`src/rtl/netbus_pkg.sv`:
```
// Shared NetBus types and helpers for the five-to-one receive merge.
// Beat width, end-of-packet bit position and arbiter state encoding live here.
package netbus_pkg;

  localparam int NETBUS_PORTS = 5;

  typedef enum logic {IDLE, LOCKED} netbus_state_e;

  function automatic int netbus_w(input int dw);
    return dw * 9 + 14;
  endfunction

  function automatic int netbus_last_bit(input int dw);
    return dw * 9 + 13;
  endfunction

  function automatic logic [2:0] netbus_next(input logic [2:0] g);
    return (g >= 3'd4) ? 3'd0 : g + 3'd1;
  endfunction

endpackage

```
`src/rtl/netbus_rr_arb5.sv`:
```
// Combinational five-way round-robin picker: first requester at or above ptr, wrapping mod 5.
module netbus_rr_arb5
  import netbus_pkg::*;
(
  input  logic [4:0] req,
  input  logic [2:0] ptr,
  output logic [2:0] gnt_idx,
  output logic       any
);

  // Scan from the farthest offset down so the nearest requester is the last to win.
  always_comb begin
    gnt_idx = '0;
    any     = 1'b0;
    for (int i = NETBUS_PORTS - 1; i >= 0; i--) begin
      int k;
      k = (int'(ptr) + i) % NETBUS_PORTS;
      if (req[k]) begin
        gnt_idx = 3'(k);
        any     = 1'b1;
      end
    end
  end

endmodule

```
`src/rtl/netbus_rx5.sv`:
```
// Five-to-one packet-aware NetBus merge with registered output and packet-granular round-robin.
// Optional stall timeout that releases a stuck lock: define NETBUS_RX5_TIMEOUT_EN.
module netbus_rx5
  import netbus_pkg::*;
#(
  parameter int DATA_WIDTH = 4,
  parameter int LAST_BIT   = netbus_last_bit(DATA_WIDTH)
`ifdef NETBUS_RX5_TIMEOUT_EN
  , parameter int IDLE_TIMEOUT = 256
`endif
  , localparam int W = netbus_w(DATA_WIDTH)
) (
  input  logic         CLK,
  input  logic         RST,
  input  logic [W-1:0] RDATA0,
  input  logic [W-1:0] RDATA1,
  input  logic [W-1:0] RDATA2,
  input  logic [W-1:0] RDATA3,
  input  logic [W-1:0] RDATA4,
  input  logic         RVALID0,
  input  logic         RVALID1,
  input  logic         RVALID2,
  input  logic         RVALID3,
  input  logic         RVALID4,
  output logic         RREADY0,
  output logic         RREADY1,
  output logic         RREADY2,
  output logic         RREADY3,
  output logic         RREADY4,
  output logic [W-1:0] DATA,
  output logic         VALID,
  input  logic         READY
);

  logic [W-1:0]  rdata_a [NETBUS_PORTS];
  logic [4:0]    rvalid_v;
  logic [4:0]    rready_v;
  netbus_state_e state_q, state_d;
  logic [2:0]    ptr_q, ptr_d;
  logic [2:0]    gnt_q, gnt_d;
  logic [W-1:0]  data_q;
  logic          valid_q;
  logic          load;
  logic [W-1:0]  rdata_g;
  logic          rvalid_g;
  logic [2:0]    arb_idx;
  logic          arb_any;
`ifdef NETBUS_RX5_TIMEOUT_EN
  logic [15:0]   cnt_q, cnt_d;
`endif

  assign rdata_a[0] = RDATA0;
  assign rdata_a[1] = RDATA1;
  assign rdata_a[2] = RDATA2;
  assign rdata_a[3] = RDATA3;
  assign rdata_a[4] = RDATA4;
  assign rvalid_v   = {RVALID4, RVALID3, RVALID2, RVALID1, RVALID0};

  assign {RREADY4, RREADY3, RREADY2, RREADY1, RREADY0} = rready_v;

  assign rdata_g  = rdata_a[gnt_q];
  assign rvalid_g = rvalid_v[gnt_q];

  netbus_rr_arb5 u_arb (
    .req     (rvalid_v),
    .ptr     (ptr_q),
    .gnt_idx (arb_idx),
    .any     (arb_any)
  );

  always_comb begin
    state_d  = state_q;
    ptr_d    = ptr_q;
    gnt_d    = gnt_q;
    rready_v = '0;
    load     = 1'b0;
`ifdef NETBUS_RX5_TIMEOUT_EN
    cnt_d    = cnt_q;
`endif
    case (state_q)
      IDLE: begin
`ifdef NETBUS_RX5_TIMEOUT_EN
        cnt_d = '0;
`endif
        if (arb_any) begin
          gnt_d   = arb_idx;
          state_d = LOCKED;
        end
      end
      LOCKED: begin
        // Accept only when the output register is empty or draining this cycle.
        rready_v[gnt_q] = !valid_q || READY;
        load            = rvalid_g && rready_v[gnt_q];
        if (load && rdata_g[LAST_BIT]) begin
          state_d = IDLE;
          ptr_d   = netbus_next(gnt_q);
        end
`ifdef NETBUS_RX5_TIMEOUT_EN
        if (rvalid_g) begin
          cnt_d = '0;
        end else if (cnt_q + 16'd1 == 16'(IDLE_TIMEOUT)) begin
          cnt_d   = '0;
          state_d = IDLE;
          ptr_d   = netbus_next(gnt_q);
        end else begin
          cnt_d = cnt_q + 16'd1;
        end
`endif
      end
      default: state_d = IDLE;
    endcase
  end

  always_ff @(posedge CLK or posedge RST) begin
    if (RST) begin
      state_q <= IDLE;
      ptr_q   <= '0;
      gnt_q   <= '0;
`ifdef NETBUS_RX5_TIMEOUT_EN
      cnt_q   <= '0;
`endif
    end else begin
      state_q <= state_d;
      ptr_q   <= ptr_d;
      gnt_q   <= gnt_d;
`ifdef NETBUS_RX5_TIMEOUT_EN
      cnt_q   <= cnt_d;
`endif
    end
  end

  // Output register: a load overrides a drain so back-to-back beats stream at full rate.
  always_ff @(posedge CLK or posedge RST) begin
    if (RST) begin
      data_q  <= '0;
      valid_q <= 1'b0;
    end else if (load) begin
      data_q  <= rdata_g;
      valid_q <= 1'b1;
    end else if (valid_q && READY) begin
      valid_q <= 1'b0;
    end
  end

  assign DATA  = data_q;
  assign VALID = valid_q;

endmodule

```
`config.mk`:
```
export PLATFORM = ihp-sg13g2
export DESIGN_NAME = netbus_rx5
export DESIGN_NICKNAME = d
export VERILOG_FILES = /design/src/rtl/netbus_pkg.sv /design/src/rtl/netbus_rr_arb5.sv /design/src/rtl/netbus_rx5.sv
export SDC_FILE = /design/constraint.sdc
export NUM_CORES = 1
export LEC_CHECK = 0
export BUFFER_PORTS_ARGS = -buffer_cell sg13g2_buf_2
export CAP_MARGIN = 20
export CORE_ASPECT_RATIO = 0.7
export CORE_MARGIN = 25
export CORE_UTILIZATION = 30
export CTS_CLUSTER_SIZE = 5
export DETAILED_ROUTE_END_ITERATION = 8
export PLACE_DENSITY = 0.66
export SLEW_MARGIN = 20
export SYNTH_ARGS = -nofsm -noshare
export SYNTH_HDL_FRONTEND = slang
export SYNTH_HIERARCHICAL = 1
export SYNTH_SLANG_ARGS = --single-unit
export TNS_END_PERCENT = 30
```
`constraint.sdc`:
```
create_clock -name CLK -period 2.4 [get_ports CLK]
set_input_delay 0.48 -clock CLK [delete_from_list [all_inputs] [get_ports CLK]]
set_output_delay 0.48 -clock CLK [all_outputs]
set_load 0.02 [all_outputs]
```
Word-level counts from Yosys, hierarchy flattened --
Cells that the tools add are included.
Word-level totals: logic and storage cells 78, bits in registers 58
Cells by class: bitwise gates (word level) 3, muxes and demuxes 42, $add $sub $neg 5, order comparisons 9, reduce and logical (&&, ||, !) cells 9, divide/modulo/power cells 5
Operator list (number):
- $lt 32x5->1 const B | 5
- $bmux 50 s3 | 1
- $mod 32x4->32 const B | 4
- $mux 50 | 2
- $mod 4x4->32 const B | 1
- $mux 1 | 23
- $bmux 1 s3 | 7
- $mux 3 | 6
- $add 3x2->4 const B | 2
- $and 5x5->5 | 1
- $mux 5 | 1
- $add 3x1->4 const B | 1
- $add 3x3->4 const B | 1
- $ge 4x4->1 const B | 1
- $logic_and 1x1->1 | 4
- $lt 3x4->1 const B | 1
- $not 3->4 | 1
- $reduce_and 2->1 | 2
- $add 3x1->3 const B | 1
- $demux 1 s3 | 1
- $ge 3x1->1 const B | 1
- $ge 3x3->1 const B | 1
- $pmux 1 s2 | 1
- $reduce_bool 2->1 | 1
- other kinds (3) | 3

Logic depth before layout (Yosys ltp) --
Gate-level depths: netlist (run 1).
depth in word-level cells 12, depth in mapped cells 11

By module --
The synthesis (run 1) kept the hierarchy.
Modules (own cells, without submodules):
- netbus_rx5 | seq. area each 2841.4 µm², times used 1, cells each 477, area each 7782.5 µm²
- netbus_rr_arb5 | seq. area each 0.0 µm², times used 1, cells each 128, area each 1447.5 µm²

Worst setup path before layout (run 1) --
OpenSTA, ideal clock, no wires.
path type in2reg, start input port RVALID2, end register gnt_q[0], stages on the path 8, path slack 0.864 ns, arrival time 1.413 ns, library setup time 0.122 ns, required time 2.278 ns, path through buf_8 mux2_2 or2_2 nand4_1 o21ai_1 nand3b_1 nor2b_1 mux2_1
On the way: word-level cells in the longest chain between the ends 9, elaborated cells between the ends (all ways) 26
Ends and longest elaborated chain:
- from (decl) | line netbus_rx5.sv:22 | input logic RVALID2,
- $bmux 1 s3 | line netbus_rr_arb5.sv:18 | if (req[k]) begin
- $mux 1 (not written as such) (2 in a row) | line netbus_rr_arb5.sv:18
- $mux 1 (4 in a row) | line netbus_rr_arb5.sv:18
- $mux 1 * | line netbus_rr_arb5.sv:18
- net arb_any | line netbus_rx5.sv:47 | logic arb_any;
- $reduce_and 2->1 (no source line) *
- to (signal assigned) | line netbus_rx5.sv:125 | gnt_q <= gnt_d;
- to (decl) | line netbus_rx5.sv:40 | logic [2:0] gnt_q, gnt_d;
The timed path passes the listed nets; every way through them passes the cells marked *. The select of a mux whose other input is x is not followed. A chain may end at the register's enable or synchronous reset.

Final worst setup path (run 1) --
start register gnt_q[2], end output port RREADY4
On the way: word-level cells in the longest chain between the ends 6, elaborated cells between the ends (all ways) 7
Ends and longest elaborated chain:
- $lt 3x4->1 (not written as such) / $ge 3x1->1 (equally long branches) | line netbus_rx5.sv:92 | rready_v[gnt_q] = !valid_q || READY;
- $logic_and 1x1->1 (not written as such) | line netbus_rx5.sv:92
- $mux 1 (not written as such) | line netbus_rx5.sv:92
- $demux 1 s3 * | line netbus_rx5.sv:92
- $and 5x5->5 (no source line) *
- $mux 5 * | line netbus_rx5.sv:80 | case (state_q)
- to (decl) | line netbus_rx5.sv:29 | output logic RREADY4,
Mark *: on every way between the ends. The rest lies on a longest branch, timed or not.

==> results of run 1 <==
path summary, 6_finish.rpt:
kind	start	endpoint	slack, ps	depth (start not counted)
worst min-delay path	DATA[27]	DATA[27]	300	2
min in group asynchronous	RST	DATA[11]	510	2
worst min register to register	DATA[27]	DATA[27]	300	2
worst max register to register	ptr_q[2]	gnt_q[0]	670	8
max in group asynchronous	RST	DATA[3]	1350	4
worst max-delay path	gnt_q[2]	RREADY4	440	5
layer usage:
layer	vias up	part of all wire [%]	track usage, %
Metal2	2744	43	16.1
Metal3	107	55	16.8
Metal5	-	0	0
Metal1	3006	-	-
Metal4	0	1.4	0
cells by family (layout without fill, tap and decap cells):
kind of cell / count (synthesis) / after routing / share of synthesized area [%]
muxes: 103 / 103 / 21.2
and+or+nand+nor: 161 / 161 / 15.1
AOI/OAI and AO/OA: 207 / 207 / 22.6
xor gates and xnor gates: 3 / 3 / 0.472
buffers and inverters: 73 / 446 / 9.89
DFF: 58 / 58 / 30.8
cell usage in the layout, fill, tap and decap left out, types with 2 or more instances in the layout:
master,instances
buf_2,319
mux2_1,96
a22oi_1,93
buf_1,92
dfrbpq_1,58
o21ai_1,58
nor2_1,47
a21oi_1,47
or2_1,35
nand2_1,17
inv_1,16
buf_16,16
nor2b_1,12
and2_1,11
nand2b_1,9
nand3_1,7
nor3_1,5
nor4_1,4
and3_1,4
mux4_1,4
a21o_1,4
nor2b_2,3
mux2_2,3
a221oi_1,3
nand4_1,3
nand3b_1,2
a21oi_2,2
xnor2_1,2
buf_8,2
layout make-up:
class / count / area [um2] / area share, %
repair buffers: 412 / 3590 / 28.1
clock inverters: 6 / 32.7 / 0.256
multi-input cells: 474 / 5480 / 43.0
clock buffers: 17 / 749 / 5.88
inverters: 11 / 61.7 / 0.484
flip-flops and latches: 58 / 2840 / 22.3
critical path, delay by kind of cell, from the launching register on:
| kind | cells | cell delay [ps] |
|---|---|---|
| AND/OR/NAND/NOR | 1 | 180 |
| buffers and inverters | 4 | 780 |
| flip-flops | 1 | 240 |
flip-flops by register name, summed over array words and instances, names as in the netlist:
name / flops
gnt_q: 3
state_q: 1
DATA: 50
ptr_q: 3
VALID: 1
synth_stat cells (2+ instances only):
library cell,n,area share [%]
buf_8,16,4.1
nor2b_2,3,0.41
a21oi_2,2,0.31
nor4_1,4,0.47
or2_1,35,3.4
nor2_1,47,3.7
mux2_2,3,0.65
nand3_1,7,0.69
o21ai_1,58,5.7
and2_1,11,1.1
a21o_1,4,0.55
nand3b_1,2,0.28
a21oi_1,47,4.6
xnor2_1,2,0.31
dfrbpq_1,58,31
nand2_1,17,1.3
mux2_1,96,19
nor3_1,5,0.49
nand2b_1,9,0.88
buf_4,11,1.7
inv_1,10,0.59
nor2b_1,12,1.2
mux4_1,4,1.7
nand4_1,3,0.35
buf_1,22,1.7
a22oi_1,93,11
a221oi_1,3,0.47
buf_2,12,1.2
and3_1,4,0.55
power breakdown:
group	switching [mW]	total [mW]	internal, mW
clock network	0.383	1.39	1.00
registers	0.183	2.20	2.02
logic	2.13	3.92	1.79
total	2.70	7.51	4.81
==> results.ini, run 1 <==
[run_status]
outcome = finished with violations
violations = fanout limit

[min_path]
hold_class = flop to flop

[clock_network]
numClockSinks = 58
cts_setup_buffers = 0
htreeDepth = 4
cts_tree = done
cts_made_buffers = 17
cts_max_path_buffers = 2
cts_hold_buf = 0
clock_latency_ps = 290
clk_pin_slew_ps = 30
cts_root_buffer = buf_8
cts_resized = 0

[sta]
rsz0062_at_grt = false
min_period_over_period_pct = 81.9
maxSlewViolCount = 0
relSlewSlack_pct = 77.1
min_period_ps = 1960
whs_ps = 299
fin_tns_setup_ps = 0
hold_viol_final = 0
tightest_slew_ps = 575
max_freq_mhz = 509
layout_setup_ws_ps = 435
drv_fanout = 1
fin_worst_skew_ps = 4.74
setup_viol = 0

[die]
ioPinCount = 314
fp-row-count = 38
floorplan.initialDensity_pct = 30.8
die_h_um = 197
dieArea_um2 = 51100
die_w_um = 260
core_um2 = 30000
taps = 0

[synthesis]
synth_flop_cell = dfrbpq_1
synth_cells = 605
synth_fp_nets = 863
synth_cell_type_count = 34
ys_seq_area_share_pct = 30.8
syn_area_per_cell_um2 = 15.3
yosys_warnings = 4
ys_ff_latch = 58
synth_area_um2 = 9230

[detailed_routing]
drt_wl_total_um = 33300
dr_wl_metal4_um = 478
ant_nets = 0
wire_per_inst_um = 34.1
drtPass1Iterations = 4
drt_iter0_drc = 406
route.metal3.wl_um = 18500
routed-via-count = 5857
wl_metal2_um = 14400
drc = 0
vias_per_cell = 5.99

[grt]
grt_max_degree = 17
grt_first_pass_wirelength_um = 47200
grt_pass1_vias = 6270
antenna_found_initial = 0
grt.total_usage_pct = 8.28
gr-total-overflow = 0

[pwr]
power.density_nw_per_um2 = 589
vdd_drop_max_mv = 12.5
power_mw = 7.51
p_leak_nw = 1170

[layout]
finalNetCount = 1232
fillers = 1853
post-route-util_pct = 42.5
antennaDiodeCount = 0
syn_to_final_growth_pct = 38.1
final_cell_area_um2 = 12700
stdcell_count = 978
drive_gt1_share_pct = 35.6

[placement]
port_buffers = 313
place_ws_ps = 534
placedCellCount = 955
place_area_um2 = 12000
dp_hpwl_um = 28900
gp_congestion = 0.632

[critical_path]
crit_chain = buf_1 > inv_1 > buf_1 > nor4_1 > buf_2
path_max_fanout = 8
cp-start-kind = flop
critPathKind = flop to output port
crit_top_cell = buf_1
arrival_ps = 1480
required_ps = 1920
slowest_delay_ps = 240
slowest_stage = dfrbpq_1
end_kind = output port

[flow_run]
max_cap_viol_count = 0

Power figures use the tool's default switching activity.
==> run 2, diff against run 1 <==
==> constraint.sdc (replaced) <==
create_clock -name CLK -period 1.95 [get_ports CLK]
set_input_delay 0.39 -clock CLK [delete_from_list [all_inputs] [get_ports CLK]]
set_output_delay 0.39 -clock CLK [all_outputs]
set_load 0.02 [all_outputs]
==> run 2 against run 1 <==
Compared with the run above: the flow still finishes with violations (fanout limit); wire length increased by 0.48%; global-route usage about the same; final cell count increased by 0.92%; sequential power increased by 24%; hold slack improved by 0.58 ps; worst setup slack got worse by 240 ps; die area unchanged; clock-buffer cell count unchanged; sequential share of layout area decreased by 0.18 points; power increased by 24%; design area increased by 0.83%; critical endpoint is now DATA[0].
==> results.ini, run 2 (same netlist as run 1, synthesis figures left out) <==
[sta]
drv_fanout = 1  ; unchanged
min_period_ps = 1750
setup_viol = 0  ; unchanged
max_freq_mhz = 571
hold_viol_final = 0  ; unchanged
relSlewSlack_pct = 88.0  ; +11 points
rsz0062_at_grt = false
fin_worst_skew_ps = 5.73  ; +0.989 ps
fin_tns_setup_ps = 0  ; unchanged
min_period_over_period_pct = 89.8
maxSlewViolCount = 0  ; unchanged
tightest_slew_ps = 301  ; -274 ps

[layout]
largest_reg_flops = 50  ; unchanged
finalNetCount = 1241  ; +0.73%
drive_gt1_share_pct = 36.4  ; +0.79 points
layout_common_cells = buf_2 (328), mux2_1 (96), a22oi_1 (93)
fillers = 1852  ; -0.054%
antennaDiodeCount = 0  ; unchanged
syn_to_final_growth_pct = 39.2
final_common_cell = buf_2
final_cell_area_um2 = 12900  ; +0.83%

[placement]
gp_congestion = 0.630  ; -0.40%
port_buffers = 313  ; unchanged
place_area_um2 = 12100  ; +0.88%
dp_hpwl_um = 28900  ; about the same

[detailed_routing]
vias_per_cell = 5.97  ; -0.35%
routed-via-count = 5890  ; +0.56%
drc = 0  ; unchanged
ant_nets = 0  ; unchanged
drt_iter0_drc = 374  ; -7.9%
drt_wl_total_um = 33500  ; +0.48%
drtPass1Iterations = 4  ; unchanged
wire_per_inst_um = 33.9  ; -0.44%

[critical_path]
critPathKind = flop to flop
arrival_ps = 1920  ; +440 ps
crit_top_cell = buf_1
crit_chain = buf_1 > mux2_1 > nand3b_1 > a21oi_2 > buf_8 > buf_2 > buf_1 > buf_1 > mux2_1
slowest_stage = dfrbpq_1
required_ps = 2120  ; +200 ps
path_max_fanout = 8  ; unchanged
slowest_delay_ps = 310  ; +70 ps
crit_buf_inv = 5  ; +1
cp-start-kind = flop
crit_family = buffers and inverters
end_kind = flop

[run_status]
outcome = finished with violations
violations = fanout limit

[die]
taps = 0  ; unchanged
die_h_um = 197  ; unchanged
dieArea_um2 = 51100  ; unchanged
ioPinCount = 314  ; unchanged
core_um2 = 30000  ; unchanged
die_w_um = 260  ; unchanged
fp-row-count = 38  ; unchanged
floorplan.initialDensity_pct = 30.8  ; unchanged

[clock_network]
clk_pin_slew_ps = 30  ; about the same
htreeDepth = 4  ; unchanged
cts_max_path_buffers = 2  ; unchanged
cts_made_buffers = 17  ; unchanged
clock_latency_ps = 290  ; about the same
cts_setup_buffers = 0  ; unchanged
cts_hold_buf = 0  ; unchanged
cts_resized = 0  ; unchanged
numClockSinks = 58  ; unchanged
cts_tree = done
cts_root_buffer = buf_8

[grt]
use_metal2_pct = 16.1  ; unchanged
grt.total_usage_pct = 8.32  ; +0.032 points
grt_use_metal3_pct = 17.0  ; +0.11 points
grtUsagemetal4_pct = 0.00845  ; +0.0084 points
grt_first_pass_wirelength_um = 47400  ; +0.55%
grt_pass1_vias = 6388  ; +1.9%
antenna_found_initial = 0  ; unchanged
grt_max_degree = 17  ; unchanged
top_usage_layer = Metal3
gr-total-overflow = 0  ; unchanged

[pwr]
power.density_nw_per_um2 = 726  ; +23%
p_leak_nw = 1160  ; -0.52%
vdd_drop_max_mv = 6.80  ; -45%

[min_path]
hold_class = flop to flop

[flow_run]
max_cap_viol_count = 0  ; unchanged

[run 2: cell count changes in the layout (fill, tap and decap cells not counted)]
cell / change
buf_4: +1
buf_8: +1
buf_1: -2
buf_2: +9
[run 2: routing by layer]
layer / wire length [um] / vias up
Metal4: 491 / 8
Metal1: - / 3029
Metal3: 18500 / 143
Metal2: 14400 / 2710
Metal5: 54 / -
[run 2: path summary, 6_finish.rpt]
kind	start	to	slack (ps)	cells after the start
worst max-delay path	gnt_q[1]	DATA[0]	200	9
worst min-delay path	DATA[42]	DATA[42]	300	2
worst max register to register	gnt_q[1]	DATA[0]	200	9
worst min register to register	DATA[42]	DATA[42]	300	2
max in group asynchronous	RST	DATA[47]	1030	4
min in group asynchronous	RST	DATA[11]	390	2
[run 2: per-stage QoR]
step	utilization (%)	power (mW)	worst slack, ps	hold WS (ps)	instances
after floorplan	-	6.28	335	292	605
after global placement	40.2	7.59	319	292	961
after detailed placement	40.3	7.63	4.10	298	964
after CTS	42.9	9.36	177	293	987
after global routing	42.9	9.91	55.3	299	987
final	42.9	9.34	198	300	987
[run 2: layout make-up]
type,count,area (um2),area share (%)
Multi-Input combinational cell,474,5480,42.6
Sequential cell,58,2840,22.1
Inverter,11,61.7,0.480
Clock inverter,6,32.7,0.254
Timing Repair Buffer,421,3690,28.7
Clock buffer,17,749,5.83
[run 2: where the power goes]
group | switching, mW | total [mW] | internal (mW)
Combinational | 2.65 | 4.91 | 2.26
Sequential | 0.249 | 2.73 | 2.49
Clock | 0.461 | 1.70 | 1.23
[run 2: worst register-to-register path: stages, from the launching register on]
cell,delay [ps]
dfrbpq_1,310
buf_1,180
mux2_1,140
nand3b_1,110
a21oi_2,100
buf_8,110
buf_2,70
buf_1,160
buf_1,240
mux2_1,210
